### config.mk
export PLATFORM = ihp-sg13g2
export DESIGN_NAME = fetch_redirect_ctrl
export DESIGN_NICKNAME = d
export VERILOG_FILES = /design/src/rtl/fetch_ctrl_pkg.sv /design/src/rtl/redirect_prio_enc.sv /design/src/rtl/fetch_redirect_ctrl.sv
export SDC_FILE = /design/constraint.sdc
export NUM_CORES = 1
export LEC_CHECK = 0
export CAP_MARGIN = 20
export CELL_PAD_IN_SITES_DETAIL_PLACEMENT = 0
export CELL_PAD_IN_SITES_GLOBAL_PLACEMENT = 2
export CORE_MARGIN = 20
export CORE_UTILIZATION = 41
export CTS_BUF_LIST = sg13g2_buf_4 sg13g2_buf_8 sg13g2_buf_16
export CTS_CLUSTER_DIAMETER = 30
export DETAILED_ROUTE_END_ITERATION = 6
export DONT_BUFFER_PORTS = 1
export MAX_ROUTING_LAYER = Metal4
export PLACE_DENSITY_LB_ADDON = 0.1
export SYNTH_ARGS = -nofsm -noshare
export SYNTH_HDL_FRONTEND = slang
export SYNTH_SLANG_ARGS = --single-unit
### constraint.sdc
create_clock -name clk -period 1.46 [get_ports clk]
set_input_delay 0.146 -clock clk [delete_from_list [all_inputs] [get_ports clk]]
set_output_delay 0.146 -clock clk [all_outputs]
set_load 0.02 [all_outputs]
### src/rtl/fetch_ctrl_pkg.sv
// Shared encodings for the fetch redirect sequencer: PCSrc codes, FSM states, pending record.
package fetch_ctrl_pkg;

  localparam logic [1:0] PCSRC_SEQ  = 2'b00;
  localparam logic [1:0] PCSRC_BR   = 2'b01;
  localparam logic [1:0] PCSRC_JAL  = 2'b10;
  localparam logic [1:0] PCSRC_JALR = 2'b11;

  localparam int FLUSH_CNT_W = 4;

  typedef enum logic [1:0] {
    RUN   = 2'd0,
    PEND  = 2'd1,
    ISSUE = 2'd2,
    FLUSH = 2'd3
  } state_e;

  typedef struct packed {
    logic [1:0]  src;
    logic [11:0] imm;
    logic [19:0] imm_jal;
    logic [31:0] jalr_tgt;
  } pend_t;

endpackage

### src/rtl/redirect_prio_enc.sv
// Combinational redirect arbiter: oldest instruction wins (br > jalr > jal).
// A jal may only replace an empty or jal pending slot.
module redirect_prio_enc
  import fetch_ctrl_pkg::*;
(
  input  logic       i_br_req,
  input  logic       i_jalr_req,
  input  logic       i_jal_req,
  input  logic [1:0] i_pend_src,
  output logic [1:0] o_winner,
  output logic       o_we,
  output logic       o_conflict
);

  logic w_jal_may_write;

  assign w_jal_may_write = (i_pend_src == PCSRC_SEQ) || (i_pend_src == PCSRC_JAL);

  always_comb begin
    o_winner = PCSRC_SEQ;
    if (i_br_req)        o_winner = PCSRC_BR;
    else if (i_jalr_req) o_winner = PCSRC_JALR;
    else if (i_jal_req)  o_winner = PCSRC_JAL;
  end

  assign o_we       = i_br_req | i_jalr_req | (i_jal_req & w_jal_may_write);
  assign o_conflict = i_br_req & i_jalr_req;

endmodule

### src/rtl/fetch_redirect_ctrl.sv
// Fetch redirect sequencer driving the dual-slot PC datapath (PCSrc, hold, immediates, flush).
// Optional perf counters enabled by FETCH_REDIRECT_PERF_EN.
module fetch_redirect_ctrl
  import fetch_ctrl_pkg::*;
#(
  parameter int FLUSH_CYCLES = 2,
  parameter int CNT_W        = 16
) (
  input  logic             clk,
  input  logic             rst,
  input  logic             stall_i,
  input  logic             br_req_i,
  input  logic [11:0]      br_imm_i,
  input  logic             jalr_req_i,
  input  logic [31:0]      jalr_tgt_i,
  input  logic             jal_req_i,
  input  logic [19:0]      jal_imm_i,
  output logic [1:0]       pc_src_o,
  output logic             pc_hold_o,
  output logic [11:0]      imm_o,
  output logic [19:0]      imm_jal_o,
  output logic [31:0]      imm_jalr_o,
  output logic             flush_f_o,
  output logic             busy_o,
  output logic             conflict_o,
  output logic [CNT_W-1:0] redirect_cnt_o,
  output logic [CNT_W-1:0] stall_cnt_o
);

  localparam logic [FLUSH_CNT_W-1:0] FLUSH_LOAD = FLUSH_CNT_W'(FLUSH_CYCLES - 1);

  state_e                 r_state;
  pend_t                  r_pend;
  logic [FLUSH_CNT_W-1:0] r_cnt;
  logic [1:0]             r_pc_src;
  logic [11:0]            r_imm;
  logic [19:0]            r_imm_jal;
  logic [31:0]            r_imm_jalr;
  logic                   r_flush;
  logic                   r_busy;
  logic                   r_conflict;

  logic       w_accept;
  logic [1:0] w_pend_src;
  logic [1:0] w_winner;
  logic       w_we;
  logic       w_conflict;
  pend_t      w_pend_new;
  pend_t      w_pend_nxt;

  // Requests seen during ISSUE/FLUSH belong to the wrong path and are dropped.
  assign w_accept   = (r_state == RUN) || (r_state == PEND);
  assign w_pend_src = (r_state == PEND) ? r_pend.src : PCSRC_SEQ;

  redirect_prio_enc u_prio (
    .i_br_req   (br_req_i   & w_accept),
    .i_jalr_req (jalr_req_i & w_accept),
    .i_jal_req  (jal_req_i  & w_accept),
    .i_pend_src (w_pend_src),
    .o_winner   (w_winner),
    .o_we       (w_we),
    .o_conflict (w_conflict)
  );

  // Non-winning operands keep the last issued value so a lost request never leaks out.
  always_comb begin
    w_pend_new.src      = w_winner;
    w_pend_new.imm      = (w_winner == PCSRC_BR)   ? br_imm_i   : r_imm;
    w_pend_new.imm_jal  = (w_winner == PCSRC_JAL)  ? jal_imm_i  : r_imm_jal;
    w_pend_new.jalr_tgt = (w_winner == PCSRC_JALR) ? jalr_tgt_i : r_imm_jalr;
    w_pend_nxt          = w_we ? w_pend_new : r_pend;
  end

  always_ff @(posedge clk) begin
    if (rst) begin
      r_state    <= RUN;
      r_pend     <= '0;
      r_cnt      <= '0;
      r_pc_src   <= PCSRC_SEQ;
      r_imm      <= '0;
      r_imm_jal  <= '0;
      r_imm_jalr <= '0;
      r_flush    <= 1'b0;
      r_busy     <= 1'b0;
      r_conflict <= 1'b0;
    end else begin
      if (w_conflict) r_conflict <= 1'b1;
      case (r_state)
        RUN, PEND: begin
          if (w_we) r_pend <= w_pend_new;
          if (!stall_i && (w_we || r_state == PEND)) begin
            r_state    <= ISSUE;
            r_pc_src   <= w_pend_nxt.src;
            r_imm      <= w_pend_nxt.imm;
            r_imm_jal  <= w_pend_nxt.imm_jal;
            r_imm_jalr <= w_pend_nxt.jalr_tgt;
            r_flush    <= 1'b1;
            r_busy     <= 1'b1;
          end else if (w_we) begin
            r_state <= PEND;
            r_busy  <= 1'b1;
          end
        end
        ISSUE: begin
          r_pc_src <= PCSRC_SEQ;
          r_pend   <= '0;
          r_cnt    <= FLUSH_LOAD;
          if (FLUSH_CYCLES == 1) begin
            r_state <= RUN;
            r_flush <= 1'b0;
            r_busy  <= 1'b0;
          end else begin
            r_state <= FLUSH;
          end
        end
        FLUSH: begin
          r_cnt <= r_cnt - FLUSH_CNT_W'(1);
          if (r_cnt <= FLUSH_CNT_W'(1)) begin
            r_state <= RUN;
            r_flush <= 1'b0;
            r_busy  <= 1'b0;
          end
        end
        default: r_state <= RUN;
      endcase
    end
  end

  assign pc_hold_o  = rst | (r_state == PEND) |
                      (((r_state == RUN) || (r_state == FLUSH)) & stall_i);
  assign pc_src_o   = r_pc_src;
  assign imm_o      = r_imm;
  assign imm_jal_o  = r_imm_jal;
  assign imm_jalr_o = r_imm_jalr;
  assign flush_f_o  = r_flush;
  assign busy_o     = r_busy;
  assign conflict_o = r_conflict;

`ifdef FETCH_REDIRECT_PERF_EN
  logic [CNT_W-1:0] r_redirect_cnt;
  logic [CNT_W-1:0] r_stall_cnt;

  always_ff @(posedge clk) begin
    if (rst) begin
      r_redirect_cnt <= '0;
      r_stall_cnt    <= '0;
    end else begin
      if (r_state == ISSUE) r_redirect_cnt <= r_redirect_cnt + CNT_W'(1);
      if (pc_hold_o)        r_stall_cnt    <= r_stall_cnt + CNT_W'(1);
    end
  end

  assign redirect_cnt_o = r_redirect_cnt;
  assign stall_cnt_o    = r_stall_cnt;
`else
  assign redirect_cnt_o = '0;
  assign stall_cnt_o    = '0;
`endif

endmodule

### ihp-sg13g2_excerpts/config.mk
# From ihp-sg13g2/config.mk (excerpt)
# The design's config.mk overrides what is set with ?=.
export DONT_USE_CELLS += \
sg13g2_lgcp_1 \
sg13g2_sighold \
sg13g2_slgcp_1 \
sg13g2_dfrbp_2
export IO_PLACER_V ?= Metal2
export IO_PLACER_H ?= Metal3
export MIN_ROUTING_LAYER    ?= Metal2
export MAX_ROUTING_LAYER    ?= Metal5
### ihp-sg13g2_excerpts/tech.lef
# From ihp-sg13g2/lef/sg13g2_tech.lef (excerpt)
LAYER Metal1
  TYPE ROUTING ;
  DIRECTION HORIZONTAL ;
  PITCH 0.42 ;
  WIDTH 0.16 ;
END Metal1
LAYER Metal2
  TYPE ROUTING ;
  DIRECTION VERTICAL ;
  PITCH 0.48 ;
  WIDTH 0.20 ;
END Metal2
LAYER Metal3
  TYPE ROUTING ;
  DIRECTION HORIZONTAL ;
  PITCH 0.42 ;
  WIDTH 0.20 ;
END Metal3
LAYER Metal4
  TYPE ROUTING ;
  DIRECTION VERTICAL ;
  PITCH 0.48 ;
  WIDTH 0.20 ;
END Metal4
LAYER Metal5
  TYPE ROUTING ;
  DIRECTION HORIZONTAL ;
  PITCH 0.42 ;
  WIDTH 0.20 ;
END Metal5
# From ihp-sg13g2/lef/sg13g2_stdcell.lef (excerpt)
SITE CoreSite
  CLASS CORE ;
  SIZE 0.48 BY 3.78 ;
END CoreSite
### ihp-sg13g2_excerpts/setRC.tcl
# From ihp-sg13g2/setRC.tcl (excerpt)
# Resistance in kohm and capacitance in pF, per um of wire. Final timing uses extracted values instead.
set_layer_rc -layer Metal2 -resistance 2.53519E-03 -capacitance 1.69121E-04
set_layer_rc -layer Metal3 -resistance 1.54329E-03 -capacitance 1.82832E-04
set_layer_rc -layer Metal4 -resistance 6.31424E-04 -capacitance 1.66454E-04
set_layer_rc -layer Metal5 -resistance 6.84051E-04 -capacitance 8.57431E-05
set_wire_rc -signal -resistance 2.07259E-03 -capacitance 1.73072E-04
set_wire_rc -clock -resistance 2.48603E-03 -capacitance 1.44812E-04
### ihp-sg13g2_excerpts/cells.lib
/* Parts of the Liberty data used for synthesis and timing (excerpt, values as in the source). It
   holds, for a selection of cell families, the type with the most total area after synthesis (run
   1). Some cells of the worst setup path after synthesis (run 1) are included. Some of that path's
   arcs have their delay table, with only the index points near the path's slews and loads. Of an
   arc's conditions, only those that set its delay on the path are kept. Other cells, attributes and
   tables are omitted. */
/* ihp-sg13g2/lib/sg13g2_stdcell_typ_1p20V_25C.lib */
library (sg13g2_stdcell_typ_1p20V_25C) {
  delay_model : table_lookup;
  capacitive_load_unit (1,pf);
  leakage_power_unit : "1pW";
  time_unit : "1ns";
  voltage_unit : "1V";
  nom_temperature : 25;
  nom_voltage : 1.2;
  operating_conditions (sg13g2_stdcell_typ_1p20V_25C) {
    process : 1;
    temperature : 25;
    voltage : 1.2;
  }
  lu_table_template (TIMING_DELAY_7x7ds1) {
    variable_1 : input_net_transition;
    variable_2 : total_output_net_capacitance;
  }
  cell (sg13g2_a21o_1) {
    area : 12.7008;
    pin (X) {
      direction : "output";
      function : "((A1*A2)+B1)";
      timing () {
        related_pin : "A2";
        timing_sense : positive_unate;
        timing_type : combinational;
        when : "!B1";
        cell_fall (TIMING_DELAY_7x7ds1) {
          index_1 ("0.0186, 0.0966");
          index_2 ("0.001, 0.0234");
          values ( \
            "0.100553, 0.165033", \
            "0.131804, 0.196942" \
          );
        }
      }
    }
    pin (A1) {
      direction : "input";
      capacitance : 0.00271758;
      rise_capacitance : 0.00270998;
      fall_capacitance : 0.00272519;
    }
    pin (A2) {
      direction : "input";
      capacitance : 0.00280734;
      rise_capacitance : 0.00285139;
      fall_capacitance : 0.00276328;
    }
    pin (B1) {
      direction : "input";
      capacitance : 0.00263163;
      rise_capacitance : 0.00269596;
      fall_capacitance : 0.00256731;
    }
  }
  cell (sg13g2_a221oi_1) {
    area : 14.5152;
    cell_leakage_power : 157.856;
    pin (Y) {
      direction : "output";
      function : "!((A1*A2)+(B1*B2)+C1)";
    }
    pin (A1) {
      direction : "input";
      capacitance : 0.00296655;
      rise_capacitance : 0.00294125;
      fall_capacitance : 0.00299185;
    }
    pin (A2) {
      direction : "input";
      capacitance : 0.00300247;
      rise_capacitance : 0.00305076;
      fall_capacitance : 0.00295419;
    }
    pin (B1) {
      direction : "input";
      capacitance : 0.00292453;
      rise_capacitance : 0.00291621;
      fall_capacitance : 0.00293285;
    }
    pin (B2) {
      direction : "input";
      capacitance : 0.00302059;
      rise_capacitance : 0.00308525;
      fall_capacitance : 0.00295594;
    }
    pin (C1) {
      direction : "input";
      capacitance : 0.0028559;
      rise_capacitance : 0.00293337;
      fall_capacitance : 0.00277843;
    }
  }
  cell (sg13g2_buf_2) {
    area : 9.072;
    pin (X) {
      direction : "output";
      function : "A";
      timing () {
        related_pin : "A";
        timing_sense : positive_unate;
        timing_type : combinational;
        cell_rise (TIMING_DELAY_7x7ds1) {
          index_1 ("0.0186, 0.0966");
          index_2 ("0.001, 0.0468, 0.078");
          values ( \
            "0.0560683, 0.126202, 0.169967", \
            "0.0935084, 0.164723, 0.20844" \
          );
        }
      }
    }
    pin (A) {
      direction : "input";
      capacitance : 0.00261926;
      rise_capacitance : 0.002663;
      fall_capacitance : 0.00257552;
    }
  }
  cell (sg13g2_buf_4) {
    area : 14.5152;
    pin (X) {
      direction : "output";
      function : "A";
      timing () {
        related_pin : "A";
        timing_sense : positive_unate;
        timing_type : combinational;
        cell_fall (TIMING_DELAY_7x7ds1) {
          index_1 ("0.0186, 0.0966, 0.174");
          index_2 ("0.001, 0.0936");
          values ( \
            "0.0624446, 0.126646", \
            "0.0998451, 0.165055", \
            "0.124525, 0.191821" \
          );
        }
      }
    }
    pin (A) {
      direction : "input";
      capacitance : 0.00370215;
      rise_capacitance : 0.0038592;
      fall_capacitance : 0.00354511;
    }
  }
  cell (sg13g2_buf_8) {
    area : 23.5872;
    pin (X) {
      direction : "output";
      function : "A";
      timing () {
        related_pin : "A";
        timing_sense : positive_unate;
        timing_type : combinational;
        cell_fall (TIMING_DELAY_7x7ds1) {
          index_1 ("0.0186, 0.0966");
          index_2 ("0.001, 0.1872");
          values ( \
            "0.0630408, 0.128584", \
            "0.100198, 0.166951" \
          );
        }
      }
    }
    pin (A) {
      direction : "input";
      capacitance : 0.00856578;
      rise_capacitance : 0.00870885;
      fall_capacitance : 0.00842272;
    }
  }
  cell (sg13g2_dfrbpq_1) {
    area : 48.9888;
    cell_leakage_power : 510.516;
    pin (Q) {
      direction : "output";
      function : "IQ";
      timing () {
        related_pin : "CLK";
        timing_sense : non_unate;
        timing_type : rising_edge;
        cell_fall (TIMING_DELAY_7x7ds1) {
          index_1 ("0.0186, 0.0966, 0.174");
          index_2 ("0.001, 0.0234, 0.039");
          values ( \
            "0.154285, 0.209118, 0.243731", \
            "0.191894, 0.246853, 0.281603", \
            "0.217177, 0.272107, 0.306819" \
          );
        }
      }
    }
    pin (CLK) {
      direction : "input";
      capacitance : 0.00276968;
      rise_capacitance : 0.00296935;
      fall_capacitance : 0.00253673;
    }
    pin (D) {
      direction : "input";
      capacitance : 0.00141962;
      rise_capacitance : 0.00140953;
      fall_capacitance : 0.00142972;
    }
    pin (RESET_B) {
      direction : "input";
      capacitance : 0.00508666;
      rise_capacitance : 0.00509659;
      fall_capacitance : 0.00507838;
    }
    ff (IQ,IQN) {
      clear : "RESET_B'";
      clocked_on : "CLK";
      next_state : "D";
    }
  }
  cell (sg13g2_inv_1) {
    area : 5.4432;
    cell_leakage_power : 63.0032;
    pin (Y) {
      direction : "output";
      function : "!(A)";
    }
    pin (A) {
      direction : "input";
      capacitance : 0.00286745;
      rise_capacitance : 0.0029192;
      fall_capacitance : 0.00281571;
    }
  }
  cell (sg13g2_mux2_1) {
    area : 18.144;
    cell_leakage_power : 246.339;
    pin (X) {
      direction : "output";
      function : "(!S*A0)+(S*A1)";
      timing () {
        related_pin : "S";
        timing_sense : negative_unate;
        timing_type : combinational;
        when : "(A0 * !A1)";
        cell_fall (TIMING_DELAY_7x7ds1) {
          index_1 ("0.0966, 0.174");
          index_2 ("0.001, 0.0234, 0.039");
          values ( \
            "0.171992, 0.237997, 0.274246", \
            "0.193266, 0.259153, 0.295551" \
          );
        }
      }
    }
    pin (A0) {
      direction : "input";
      capacitance : 0.00278055;
      rise_capacitance : 0.00282301;
      fall_capacitance : 0.00273808;
    }
    pin (A1) {
      direction : "input";
      capacitance : 0.00288461;
      rise_capacitance : 0.0029269;
      fall_capacitance : 0.00284232;
    }
    pin (S) {
      direction : "input";
      capacitance : 0.00505031;
      rise_capacitance : 0.00509659;
      fall_capacitance : 0.00500403;
    }
  }
  cell (sg13g2_nor2b_1) {
    area : 9.072;
    pin (Y) {
      direction : "output";
      function : "!(A+!B_N)";
      timing () {
        related_pin : "A";
        timing_sense : negative_unate;
        timing_type : combinational;
        cell_rise (TIMING_DELAY_7x7ds1) {
          index_1 ("0.0186, 0.0966, 0.174");
          index_2 ("0.001, 0.0234");
          values ( \
            "0.035322, 0.168088", \
            "0.0582541, 0.20336", \
            "0.0706163, 0.236802" \
          );
        }
      }
    }
    pin (A) {
      direction : "input";
      capacitance : 0.00292348;
      rise_capacitance : 0.00299738;
      fall_capacitance : 0.00284958;
    }
    pin (B_N) {
      direction : "input";
      capacitance : 0.00226593;
      rise_capacitance : 0.00229613;
      fall_capacitance : 0.00223574;
    }
  }
  cell (sg13g2_o21ai_1) {
    area : 9.072;
    cell_leakage_power : 126.64;
    pin (Y) {
      direction : "output";
      function : "!((A1+A2)*B1)";
    }
    pin (A1) {
      direction : "input";
      capacitance : 0.00337155;
      rise_capacitance : 0.00346418;
      fall_capacitance : 0.00327892;
    }
    pin (A2) {
      direction : "input";
      capacitance : 0.0033406;
      rise_capacitance : 0.00352754;
      fall_capacitance : 0.00315366;
    }
    pin (B1) {
      direction : "input";
      capacitance : 0.00320963;
      rise_capacitance : 0.00329962;
      fall_capacitance : 0.00311964;
    }
  }
}
## Use of the excerpt's cells after synthesis (run 1)

Instances and area:

| cell type | number | area of all instances (µm²) |
|---|---|---|
| dfrbpq_1 | 141 | 6,907.4 |
| o21ai_1 | 123 | 1,115.9 |
| a221oi_1 | 45 | 653.2 |
| mux2_1 | 33 | 598.8 |
| inv_1 | 102 | 555.2 |
| a21o_1 | 35 | 444.5 |
| buf_4 | 17 | 246.8 |
| buf_2 | 23 | 208.7 |
| buf_8 | 3 | 70.8 |
| nor2b_1 | 6 | 54.4 |
| types not in the excerpt (21) | 346 | 3,155.1 |
| total | 874 | 14,010.6 |

## Cell delays on the worst setup path before layout (run 1)

No wires, ideal clock.

| launch | value |
|---|---|
| path type | register -> register |
| clock arrival at the launching flip-flop | 0.0000 ns |

Arc by arc:

| cell type | timing arc | edges | input transition (ns) | output load (pF) | cell delay (ns) | output arrival (ns) |
|---|---|---|---|---|---|---|
| dfrbpq_1 | CLK to Q | rise to fall | 0.0000 | 0.0084 | 0.1635 | 0.1635 |
| buf_8 | A to X | fall to fall | 0.0358 | 0.0344 | 0.0830 | 0.2465 |
| buf_4 | A to X | fall to fall | 0.0289 | 0.0300 | 0.0875 | 0.3340 |
| nor2b_1 | A to Y | fall to rise | 0.0378 | 0.0027 | 0.0510 | 0.3851 |
| buf_2 | A to X | rise to rise | 0.0448 | 0.0262 | 0.1074 | 0.4925 |
| buf_2 | A to X | rise to rise | 0.0646 | 0.0469 | 0.1490 | 0.6415 |
| mux2_1 | S to X | rise to fall | 0.1045 | 0.0028 | 0.1794 | 0.8209 |
| a21o_1 | A2 to X | fall to fall | 0.0359 | 0.0014 | 0.1087 | 0.9296 |

| at the end point | value |
|---|---|
| arrival | 0.9296 ns |
| required time | 1.3411 ns |
| setup slack | 0.4115 ns |

==> out/metrics.cfg, run 1 <==
[logic_synthesis]
ys_seq_area_share_pct=49.30
syn_avg_cell_area_um2=16.03
synth_cell_type_count=31
postSynthCellCount=874
ys_seq_elements=141
yosysWarnings=1
synthFlopType=dfrbpq_1
synthesis.area_um2=14010

[critical_path]
rrSetupSlack_ps=130
endpoint_kind=flop
cp_max_fo=8
rr_worst_depth=7
critPathArrivalTime_ps=1570
criticalPathCategory=flop to flop
crit_required_ps=1710
startpoint_type=flop

[pwr]
internal-power_uw=9154
leakage_uw=1.084
power_frac_comb_pct=8.0
p_seq_share_pct=50.4
power_switching_uw=2112
power.density_nw_per_um2=638.4
p_total_uw=11270
pwr-share-clk_pct=41.6
switching_share_pct=18.75
ir_drop_mv=14.08

[cells_and_area]
nNetsFinal=1223
utilization_pct=52.77
fillers=1915
fin_area_um2=17650
area.growth.synth_to_final_pct=25.96
regArea_um2=6907
final_layout_size_suffix_gt1_share_pct=6.529
antennaDiodeCount=0
multi_input_area_um2=5514

[clock_network]
clk_path_buf_depth=3
cts_tree=done
cts_setup_buffers=0
clockRootBuffer=buf_8
cts-buffers-inserted=49
cts_sinks=141
htree_levels=5
clock_latency_ps=370
clk_pin_slew_ps=30

[detailed_routing]
avgRoutedWirePerCell_um=27.57
metal2Wirelength_um=16710
drt-initial-drc-count=385
drc=0
dr_wl_metal3_um=14600
wl_metal4_um=781
ant_nets=0
wirelength_um=32090
first_pass_iters=4
vias=6649
post_drt_via_cell_ratio=5.712

[run_status]
outcome=finished, violations left
violations=negative hold slack, max-fanout violations

[min_path]
worstHoldPathCells=3
hp-class=primary input to flop

[sta]
finalHoldViolCount=1
max_slew_margin_pct=83.22
period_share_pct=91.00
setup_viol=0
rsz0062_at_grt=false
min_period_ps=1329
drv_fanout=1
setup_ws_ps=131.4
worst_clock_skew_ps=5.073
worst_pin_slew_ps=420.8
hold_slack_ps=-0.1613
finalSetupTns_ps=0
clock.fmax_ghz=0.7527
slew_violations=0

[floorplan]
start_util_pct=41.89
num_rows=48
ios=172
die_x_um=224.9
core_um2=33440
die_h_um=224.9
die_area_um2=50560
num_tap_cells=0

[flow_run]
maxCapViolCount=0

[place]
place_congestion=0.6844
place_hpwl_um=24140
pre_cts_ws_ps=93.58
port-buffer-count=0
dpl_cell_area_um2=15040

[grt]
grt_overflow=0
grt_pass1_vias=7141
grt_use_total_pct=11.57
grt_max_degree=43
grt_antenna_before_repair=0
grt_pass1_wl_um=49280

==> flip-flops by register name (all words and copies together), names as in the netlist <==
name,count
busy_o,1
imm_jal_o,20
r_cnt,4
imm_jalr_o,32
flush_f_o,1
pc_src_o,2
conflict_o,1
imm_o,12
r_state,2
r_pend,66
==> synthesized netlist by cell type (3+ instances only) <==
library cell | instances | area (µm²)
a21o_1 | 35 | 444.5
a21oi_1 | 42 | 381.0
a221oi_1 | 45 | 653.2
a22oi_1 | 4 | 43.39
and2_1 | 4 | 36.29
and3_1 | 33 | 419.1
buf_1 | 68 | 493.5
buf_2 | 23 | 208.7
buf_4 | 17 | 246.8
buf_8 | 3 | 70.76
dfrbpq_1 | 141 | 6907
inv_1 | 102 | 555.2
mux2_1 | 33 | 598.8
nand2_1 | 18 | 130.6
nand2b_1 | 4 | 36.29
nand3b_1 | 32 | 406.4
nor2_1 | 65 | 471.7
nor2b_1 | 6 | 54.43
nor3_1 | 58 | 526.2
nor4_1 | 3 | 32.66
o21ai_1 | 123 | 1116
or2_1 | 3 | 27.22
==> per-stage QoR <==
stage,std cells,hold slack [ps]
5_1_grt,1164,1.354
3_5_place_dp,1035,248.5
4_1_cts,1155,0.02412
3_3_place_gp,1035,232.4
6_report,1164,-0.1613
2_1_floorplan,1045,264.9
==> path summary, 6_finish.rpt <==
path / from / end
hold reg to reg: r_pend[30] / r_pend[30]
hold / removal: jalr_req_i / r_pend[30]
setup reg to reg: r_state[1] / imm_jalr_o[26]
setup / recovery: r_state[1] / imm_jalr_o[26]
==> final cells by class <==
cell class	instances	area share, %
Clock buffer	49	8.523
Clock inverter	13	0.4009
Inverter	102	3.146
Multi-Input combinational cell	518	31.24
Sequential cell	141	39.14
Tie cell	173	7.114
Timing Repair Buffer	168	10.43
==> repair_timing <==
action | CTS | global route
endpoints found under the hold margin | 96 | 2
resized for setup | 0 | 2
hold buffers | 58 | 2
setup endpoints to repair | 0 | 3
==> cells by family (layout without fill, tap and decap cells) <==
kind of cell	after synthesis	after routing	share of synthesized area, %
simple gates	236	236	16.25
compound gates	249	249	18.83
flops	141	141	49.30
buf+inv	213	332	11.24
mux	33	33	4.274
other cells	2	173	0.1036
==> power by group through the flow <==
| stage | registers [µW] | logic [µW] | clock network (µW) |
|---|---|---|---|
| 5_1_grt | 5690 | 1010 | 4960 |
| 4_1_cts | 5680 | 887 | 4750 |
| 3_3_place_gp | 5720 | 749 | 0 |
| 2_1_floorplan | 5670 | 649 | 0 |
| 6_report | 5670 | 905 | 4690 |
| 3_5_place_dp | 5720 | 766 | 0 |
==> metal layers <==
metal | GRT usage (%) | vias up | part of all wire, %
Metal5 | - | - | 0
Metal4 | 0.07766 | 0 | 2.4
Metal3 | 13.56 | 124 | 45
Metal2 | 20.52 | 3034 | 52
Metal1 | - | 3491 | -
==> layout by cell type (no fill, tap or decap), types with 2 or more instances in the layout <==
cell	count
nand3_1	2
nand2_1	18
nor4_2	2
inv_1	115
a221oi_1	45
a22oi_1	4
a21oi_1	42
nand2b_1	4
a21o_1	35
buf_4	2
and3_1	33
mux2_1	33
and2_1	4
buf_16	16
tiehi	141
nor2b_1	6
dfrbpq_1	141
nor4_1	3
buf_1	87
or2_1	3
dlygate4sd3_1	60
nor3_1	58
nor2_1	65
buf_8	35
nor2_2	2
nand3b_1	32
o21ai_1	123
tielo	32
buf_2	17
==> critical path, stage by stage, from the launching register on <==
cell      delay [ps]
dfrbpq_1         210
buf_4            120
nor2_1           130
nand2b_1         180
a22oi_1          180
buf_2            150
buf_1            160
o21ai_1           80
Power figures use the tool's default switching activity.
==> run 2, diff against run 1 <==
--- a/config.mk
+++ b/config.mk
@@ -5,11 +5,12 @@
 export SDC_FILE = /design/constraint.sdc
 export NUM_CORES = 1
 export LEC_CHECK = 0
+export ABC_AREA = 0
 export CAP_MARGIN = 20
 export CELL_PAD_IN_SITES_DETAIL_PLACEMENT = 0
 export CELL_PAD_IN_SITES_GLOBAL_PLACEMENT = 2
 export CORE_MARGIN = 20
-export CORE_UTILIZATION = 41
+export CORE_UTILIZATION = 32
 export CTS_BUF_LIST = sg13g2_buf_4 sg13g2_buf_8 sg13g2_buf_16
 export CTS_CLUSTER_DIAMETER = 30
 export DETAILED_ROUTE_END_ITERATION = 6
==> run 2 against run 1 <==
Net effect: the flow finishes with violations (max-fanout violations); global-route usage is 1.7 points lower; sequential share of layout area is 0.29 points lower; sequential cell count unchanged; clock skew grew 0.78 ps; power rose by 0.53%; first-iteration DRC count shrank 32%; critical path type is now flop to output port.
==> out/metrics.cfg, run 2 (synthesis results as in run 1) <==
[run_status]
outcome=finished, violations left  ; unchanged
violations=max-fanout violations  ; was negative hold slack, max-fanout violations

[floorplan]
core_um2=42620  ; was 33,440 µm²
num_rows=54  ; was 48
die_area_um2=62120  ; was 50,560 µm²
start_util_pct=32.87  ; was 41.89%
die_x_um=249.2  ; was 224.9 µm
ios=172  ; unchanged
die_h_um=249.2  ; was 224.9 µm
num_tap_cells=0  ; unchanged

[place]
dpl_cell_area_um2=15100  ; was 15,040 µm²
place_congestion=0.6213  ; was 0.6844
port-buffer-count=0  ; unchanged
place_hpwl_um=25180  ; was 24,140 µm
dp.cells=1038  ; was 1,035

[grt]
grt_pass1_vias=7057  ; was 7,141
grt_max_degree=43  ; unchanged
grt_antenna_before_repair=0  ; unchanged
grt_overflow=0  ; unchanged
grt_pass1_wl_um=50460  ; was 49,280 µm
grt_use_total_pct=9.904  ; was 11.57%

[detailed_routing]
wirelength_um=33770  ; was 32,090 µm
ant_nets=0  ; unchanged
drc=0  ; unchanged
post_drt_via_cell_ratio=5.506  ; was 5.712
avgRoutedWirePerCell_um=28.84  ; was 27.57 µm
vias=6448  ; was 6,649
wl_metal4_um=412  ; was 781 µm
dr_wl_metal3_um=16310  ; was 14,600 µm
metal2Wirelength_um=17050  ; was 16,710 µm
drt-initial-drc-count=262  ; was 385
highest_layer=Metal4  ; unchanged
first_pass_iters=4  ; unchanged

[cells_and_area]
final_layout_size_suffix_gt1_share_pct=8.454  ; was 6.529%
nNetsFinal=1230  ; was 1,223
antennaDiodeCount=0  ; unchanged
largest_reg_flops=66  ; unchanged
final_common_cell=tiehi
area.growth.synth_to_final_pct=26.97  ; was 25.96%
mostFrequentLayoutCells=141 x tiehi, 139 x dfrbpq_1, 123 x o21ai_1  ; was 141 x dfrbpq_1, 141 x tiehi, 123 x o21ai_1
stdcell_count=1171  ; was 1,164
top_register=r_pend  ; unchanged
fin_area_um2=17790  ; was 17,650 µm²

[clock_network]
cts_sinks=141  ; unchanged
cts-buffers-inserted=49  ; unchanged
clockRootBuffer=buf_8  ; unchanged
cts_tree=done  ; unchanged
clk_path_buf_depth=3  ; unchanged
cts_setup_buffers=0  ; unchanged
clk_pin_slew_ps=30  ; about the same
clock_latency_ps=370  ; about the same
htree_levels=5  ; unchanged

[pwr]
power.density_nw_per_um2=636.7  ; was 638.4 nW/µm²
p_total_uw=11330  ; was 11,270 µW
ir_drop_mv=8.530  ; was 14.08 mV
leakage_uw=1.640  ; was 1.084 µW

[sta]
slew_violations=0  ; unchanged
finalSetupTns_ps=0  ; unchanged
max_slew_margin_pct=86.26  ; was 83.22%
clock.fmax_ghz=0.7621  ; was 0.7527 GHz
worst_pin_slew_ps=344.6  ; was 420.8 ps
worst_clock_skew_ps=5.853  ; was 5.073 ps
setup_viol=0  ; unchanged
finalHoldViolCount=0  ; was 1
rsz0062_at_grt=false  ; unchanged
min_period_ps=1312  ; was 1329 ps
period_share_pct=89.87  ; was 91.00%
drv_fanout=1  ; unchanged

[critical_path]
crit_required_ps=1310  ; was 1710 ps
startpoint_type=flop  ; unchanged
criticalPathCategory=flop to output port  ; was flop to flop
critPathArrivalTime_ps=1170  ; was 1570 ps
endpoint_kind=output port  ; was flop
cp_max_fo=7  ; was 8

[min_path]
hp-class=primary input to flop  ; unchanged

[flow_run]
maxCapViolCount=0  ; unchanged

-- run 2: cell count changes in the layout (fill, tap and decap cells not counted) --
| cell | previous run | this run |
|---|---|---|
| dlygate4sd3_1 | 60 | 63 |
| buf_4 | 2 | 6 |
| buf_1 | 87 | 71 |
| buf_2 | 17 | 33 |
| dfrbpq_2 | 0 | 2 |
| inv_2 | 0 | 1 |
| dfrbpq_1 | 141 | 139 |
| inv_1 | 115 | 114 |
-- run 2: cell type report --
type	count	area (µm²)
multi-input combinational	518	5514
tie	173	1256
sequential	141	6911
clock buffer	49	1504
inverter	102	557.0
fill	2688	24830
timing repair buffer	175	1978
clock inverter	13	70.76
-- run 2: path summary, 6_finish.rpt --
kind | slack, ps | startpoint | to | cells past startpoint
max | 150 | r_state[0] | pc_hold_o | 4
min reg2reg | 290 | r_pend[3] | r_pend[3] | 2
min | 2 | jalr_req_i | r_pend[20] | 3
max reg2reg | 160 | r_state[1] | imm_jal_o[18] | 7
-- run 2: power by group --
| group | switching, µW | internal (µW) |
|---|---|---|
| sequential | 166 | 5510 |
| clock | 1450 | 3270 |
| combinational | 534 | 395 |
| total | 2150 | 9180 |
-- run 2: per-stage QoR --
| stage | setup slack [ps] | util (%) | hold WS [ps] |
|---|---|---|---|
| final | 147.9 | 41.74 | 1.836 |
| after global routing | 27.64 | 41.74 | 3.817 |
| after CTS | 26.45 | 41.37 | 0.3107 |
| after detailed placement | 69.72 | 35.44 | 244.9 |
| after global placement | 75.51 | 35.44 | 245.4 |
| after floorplan | 411.5 | - | 264.9 |
-- run 2: per-layer routing --
layer	global-route usage [%]	up-vias
Metal5	-	-
Metal4	0	0
Metal3	12.49	38
Metal2	16.49	2897
Metal1	-	3513
-- run 2: critical path, cell delays in order, from the launching register on --
cell      delay [ps]
dfrbpq_2         210
buf_2            110
buf_4            110
a21oi_1           60
o21ai_1          300
-- run 2: timing repair --
action | CTS | global route
endpoints found under the setup margin | 1 | 20
endpoints found under the hold margin | 100 | 5
pin swaps | 1 | 2
gates resized for setup | 2 | 7
hold buffers | 58 | 5
==> run 3, diff against run 2 <==
--- a/config.mk
+++ b/config.mk
@@ -11,7 +11,6 @@
 export CELL_PAD_IN_SITES_GLOBAL_PLACEMENT = 2
 export CORE_MARGIN = 20
 export CORE_UTILIZATION = 32
-export CTS_BUF_LIST = sg13g2_buf_4 sg13g2_buf_8 sg13g2_buf_16
 export CTS_CLUSTER_DIAMETER = 30
 export DETAILED_ROUTE_END_ITERATION = 6
 export DONT_BUFFER_PORTS = 1
@@ -19,4 +18,5 @@
 export PLACE_DENSITY_LB_ADDON = 0.1
 export SYNTH_ARGS = -nofsm -noshare
 export SYNTH_HDL_FRONTEND = slang
+export SYNTH_HIERARCHICAL = 1
 export SYNTH_SLANG_ARGS = --single-unit
==> run 3 against run 2 <==
Net effect: clock-buffer cell count stayed put; global-route usage down 0.69 points; hold slack worse by 160 ps; worst setup slack worse by 42 ps; via count fell by 13%; critical endpoint is now pc_src_o[1]; the flow finishes with violations (negative hold slack, max-fanout violations); power is the same; sequential cell count stayed put.
==> out/metrics.cfg, run 3 <==
[critical_path]
criticalPathCategory=flop to flop  ; was flop to output port
crit_required_ps=1710  ; was 1310 ps
cp_max_fo=5  ; was 7
critPathArrivalTime_ps=1600  ; was 1170 ps
endpoint_kind=flop  ; was output port
startpoint_type=flop  ; unchanged

[clock_network]
clock_latency_ps=370  ; about the same
clk_path_buf_depth=3  ; unchanged
cts_tree=done  ; unchanged
htree_levels=5  ; unchanged
clk_pin_slew_ps=30  ; about the same
cts_sinks=141  ; unchanged
postCtsHoldBufs=67  ; was 58
clockRootBuffer=buf_8  ; unchanged
cts-buffers-inserted=49  ; unchanged

[cells_and_area]
fillers=2347  ; was 2,688
final_common_cell=tiehi  ; unchanged
multi_input_area_um2=4572  ; was 5514 µm²
final_layout_size_suffix_gt1_share_pct=16.08  ; was 8.454%
area.growth.synth_to_final_pct=31.93  ; was 26.97%
top_register=r_pend  ; unchanged
mostFrequentLayoutCells=141 x tiehi, 140 x dfrbpq_1, 132 x a22oi_1  ; was 141 x tiehi, 139 x dfrbpq_1, 123 x o21ai_1
antennaDiodeCount=0  ; unchanged
nNetsFinal=1060  ; was 1,230
regArea_um2=6909  ; was 6911 µm²
fin_area_um2=16900  ; was 17,790 µm²
largest_reg_flops=66  ; unchanged
stdcell_count=1001  ; was 1,171

[pwr]
p_total_uw=11330  ; unchanged
ir_drop_mv=13.03  ; was 8.530 mV
power.density_nw_per_um2=670.0  ; was 636.7 nW/µm²
leakage_uw=1.514  ; was 1.640 µW

[place]
place_congestion=0.6725  ; was 0.6213
port-buffer-count=0  ; unchanged
place_hpwl_um=21760  ; was 25,180 µm
dp.cells=858  ; was 1,038
dpl_cell_area_um2=13990  ; was 15,100 µm²

[grt]
grt_pass1_wl_um=44160  ; was 50,460 µm
grt_pass1_vias=5920  ; was 7,057
grt_overflow=0  ; unchanged
grt_use_total_pct=9.217  ; was 9.904%
grt_max_degree=79  ; was 43
grt_antenna_before_repair=0  ; unchanged

[logic_synthesis]
postSynthCellCount=702  ; was 874
yosysWarnings=4  ; was 1
synthesis.area_um2=12810  ; was 14,010 µm²
syn_avg_cell_area_um2=18.25  ; was 16.03 µm²

[flow_run]
maxCapViolCount=0  ; unchanged

[detailed_routing]
avgRoutedWirePerCell_um=29.20  ; was 28.84 µm
drt-initial-drc-count=221  ; was 262
ant_nets=0  ; unchanged
post_drt_via_cell_ratio=5.578  ; was 5.506
drc=0  ; unchanged
vias=5584  ; was 6,448
first_pass_iters=4  ; unchanged
wirelength_um=29230  ; was 33,770 µm

[sta]
drv_fanout=1  ; unchanged
period_share_pct=92.71  ; was 89.87%
worst_clock_skew_ps=5.072  ; was 5.853 ps
rsz0062_at_grt=false  ; unchanged
setup_viol=0  ; unchanged
worst_pin_slew_ps=272.6  ; was 344.6 ps
slew_violations=0  ; unchanged
hold_slack_ps=-158.9  ; was 1.836 ps
min_period_ps=1354  ; was 1312 ps
finalHoldViolCount=74  ; was 0
max_slew_margin_pct=89.13  ; was 86.26%
finalSetupTns_ps=0  ; unchanged
clock.fmax_ghz=0.7388  ; was 0.7621 GHz

[floorplan]
start_util_pct=32.65  ; was 32.87%
num_tap_cells=0  ; unchanged
die_x_um=240.1  ; was 249.2 µm
core_um2=39250  ; was 42,620 µm²
num_rows=52  ; was 54
ios=172  ; unchanged
die_area_um2=57650  ; was 62,120 µm²
die_h_um=240.1  ; was 249.2 µm

[min_path]
hp-class=primary input to flop  ; unchanged

[run_status]
violations=negative hold slack, max-fanout violations  ; was max-fanout violations
outcome=finished, violations left  ; unchanged

-- run 3: metal layers --
layer	wire length (µm)	vias up	part of all wire, %	track usage, %
Metal4	217	0	0.74	0
Metal5	0	-	0	-
Metal3	13530	54	46	10.97
Metal2	15480	2564	53	16.20
Metal1	-	2966	-	-
-- run 3: final timing paths --
check,start,endpoint,slack (ps),cells after the start
max,r_state[1],pc_src_o[1],110,10
min,rst,imm_o[8],-160,1
max reg2reg,r_state[1],pc_src_o[1],110,10
min reg2reg,r_pend[65],r_pend[65],310,2
-- run 3: timing repair --
action	in CTS	in global routing
cloned	0	0
pin swaps	3	11
gates resized for setup	13	24
hold endpoints to repair	137	72
setup endpoints to repair	101	123
setup buffers	4	11
-- run 3: through the flow --
step / hold slack [ps] / util [%] / setup WS, ps
6_report: -158.9 / 43.07 / 106.4
3_5_place_dp: 258.2 / 35.65 / -85.44
5_1_grt: -162.6 / 43.07 / 0.06317
3_3_place_gp: 252.6 / 35.65 / -19.48
2_1_floorplan: 282.4 / - / 9.703
4_1_cts: -140.8 / 42.64 / 0.5295
-- run 3: cell type report --
| class | instances | area share, % |
|---|---|---|
| flip-flops and latches | 141 | 40.87 |
| multi-input cells | 397 | 27.05 |
| repair buffers | 155 | 12.94 |
| clock buffers | 49 | 8.898 |
| tie cells | 173 | 7.427 |
| inverters | 73 | 2.393 |
| clock inverters | 13 | 0.4186 |
-- run 3: worst max-delay path, stage by stage, from the launching register on --
cell and delay, ps:
dfrbpq_2 200, buf_1 80, nor2b_2 40, nor2_2 70, o21ai_1 110, buf_2 110
buf_1 100, or2_1 170, a221oi_1 190, a22oi_1 110, inv_1 40
-- run 3: report_power, final --
group	internal, µW	total (µW)	switching, µW
sequential	5490	5630	138
clock	3270	4680	1410
combinational	507	1010	507
total	9270	11300	2050
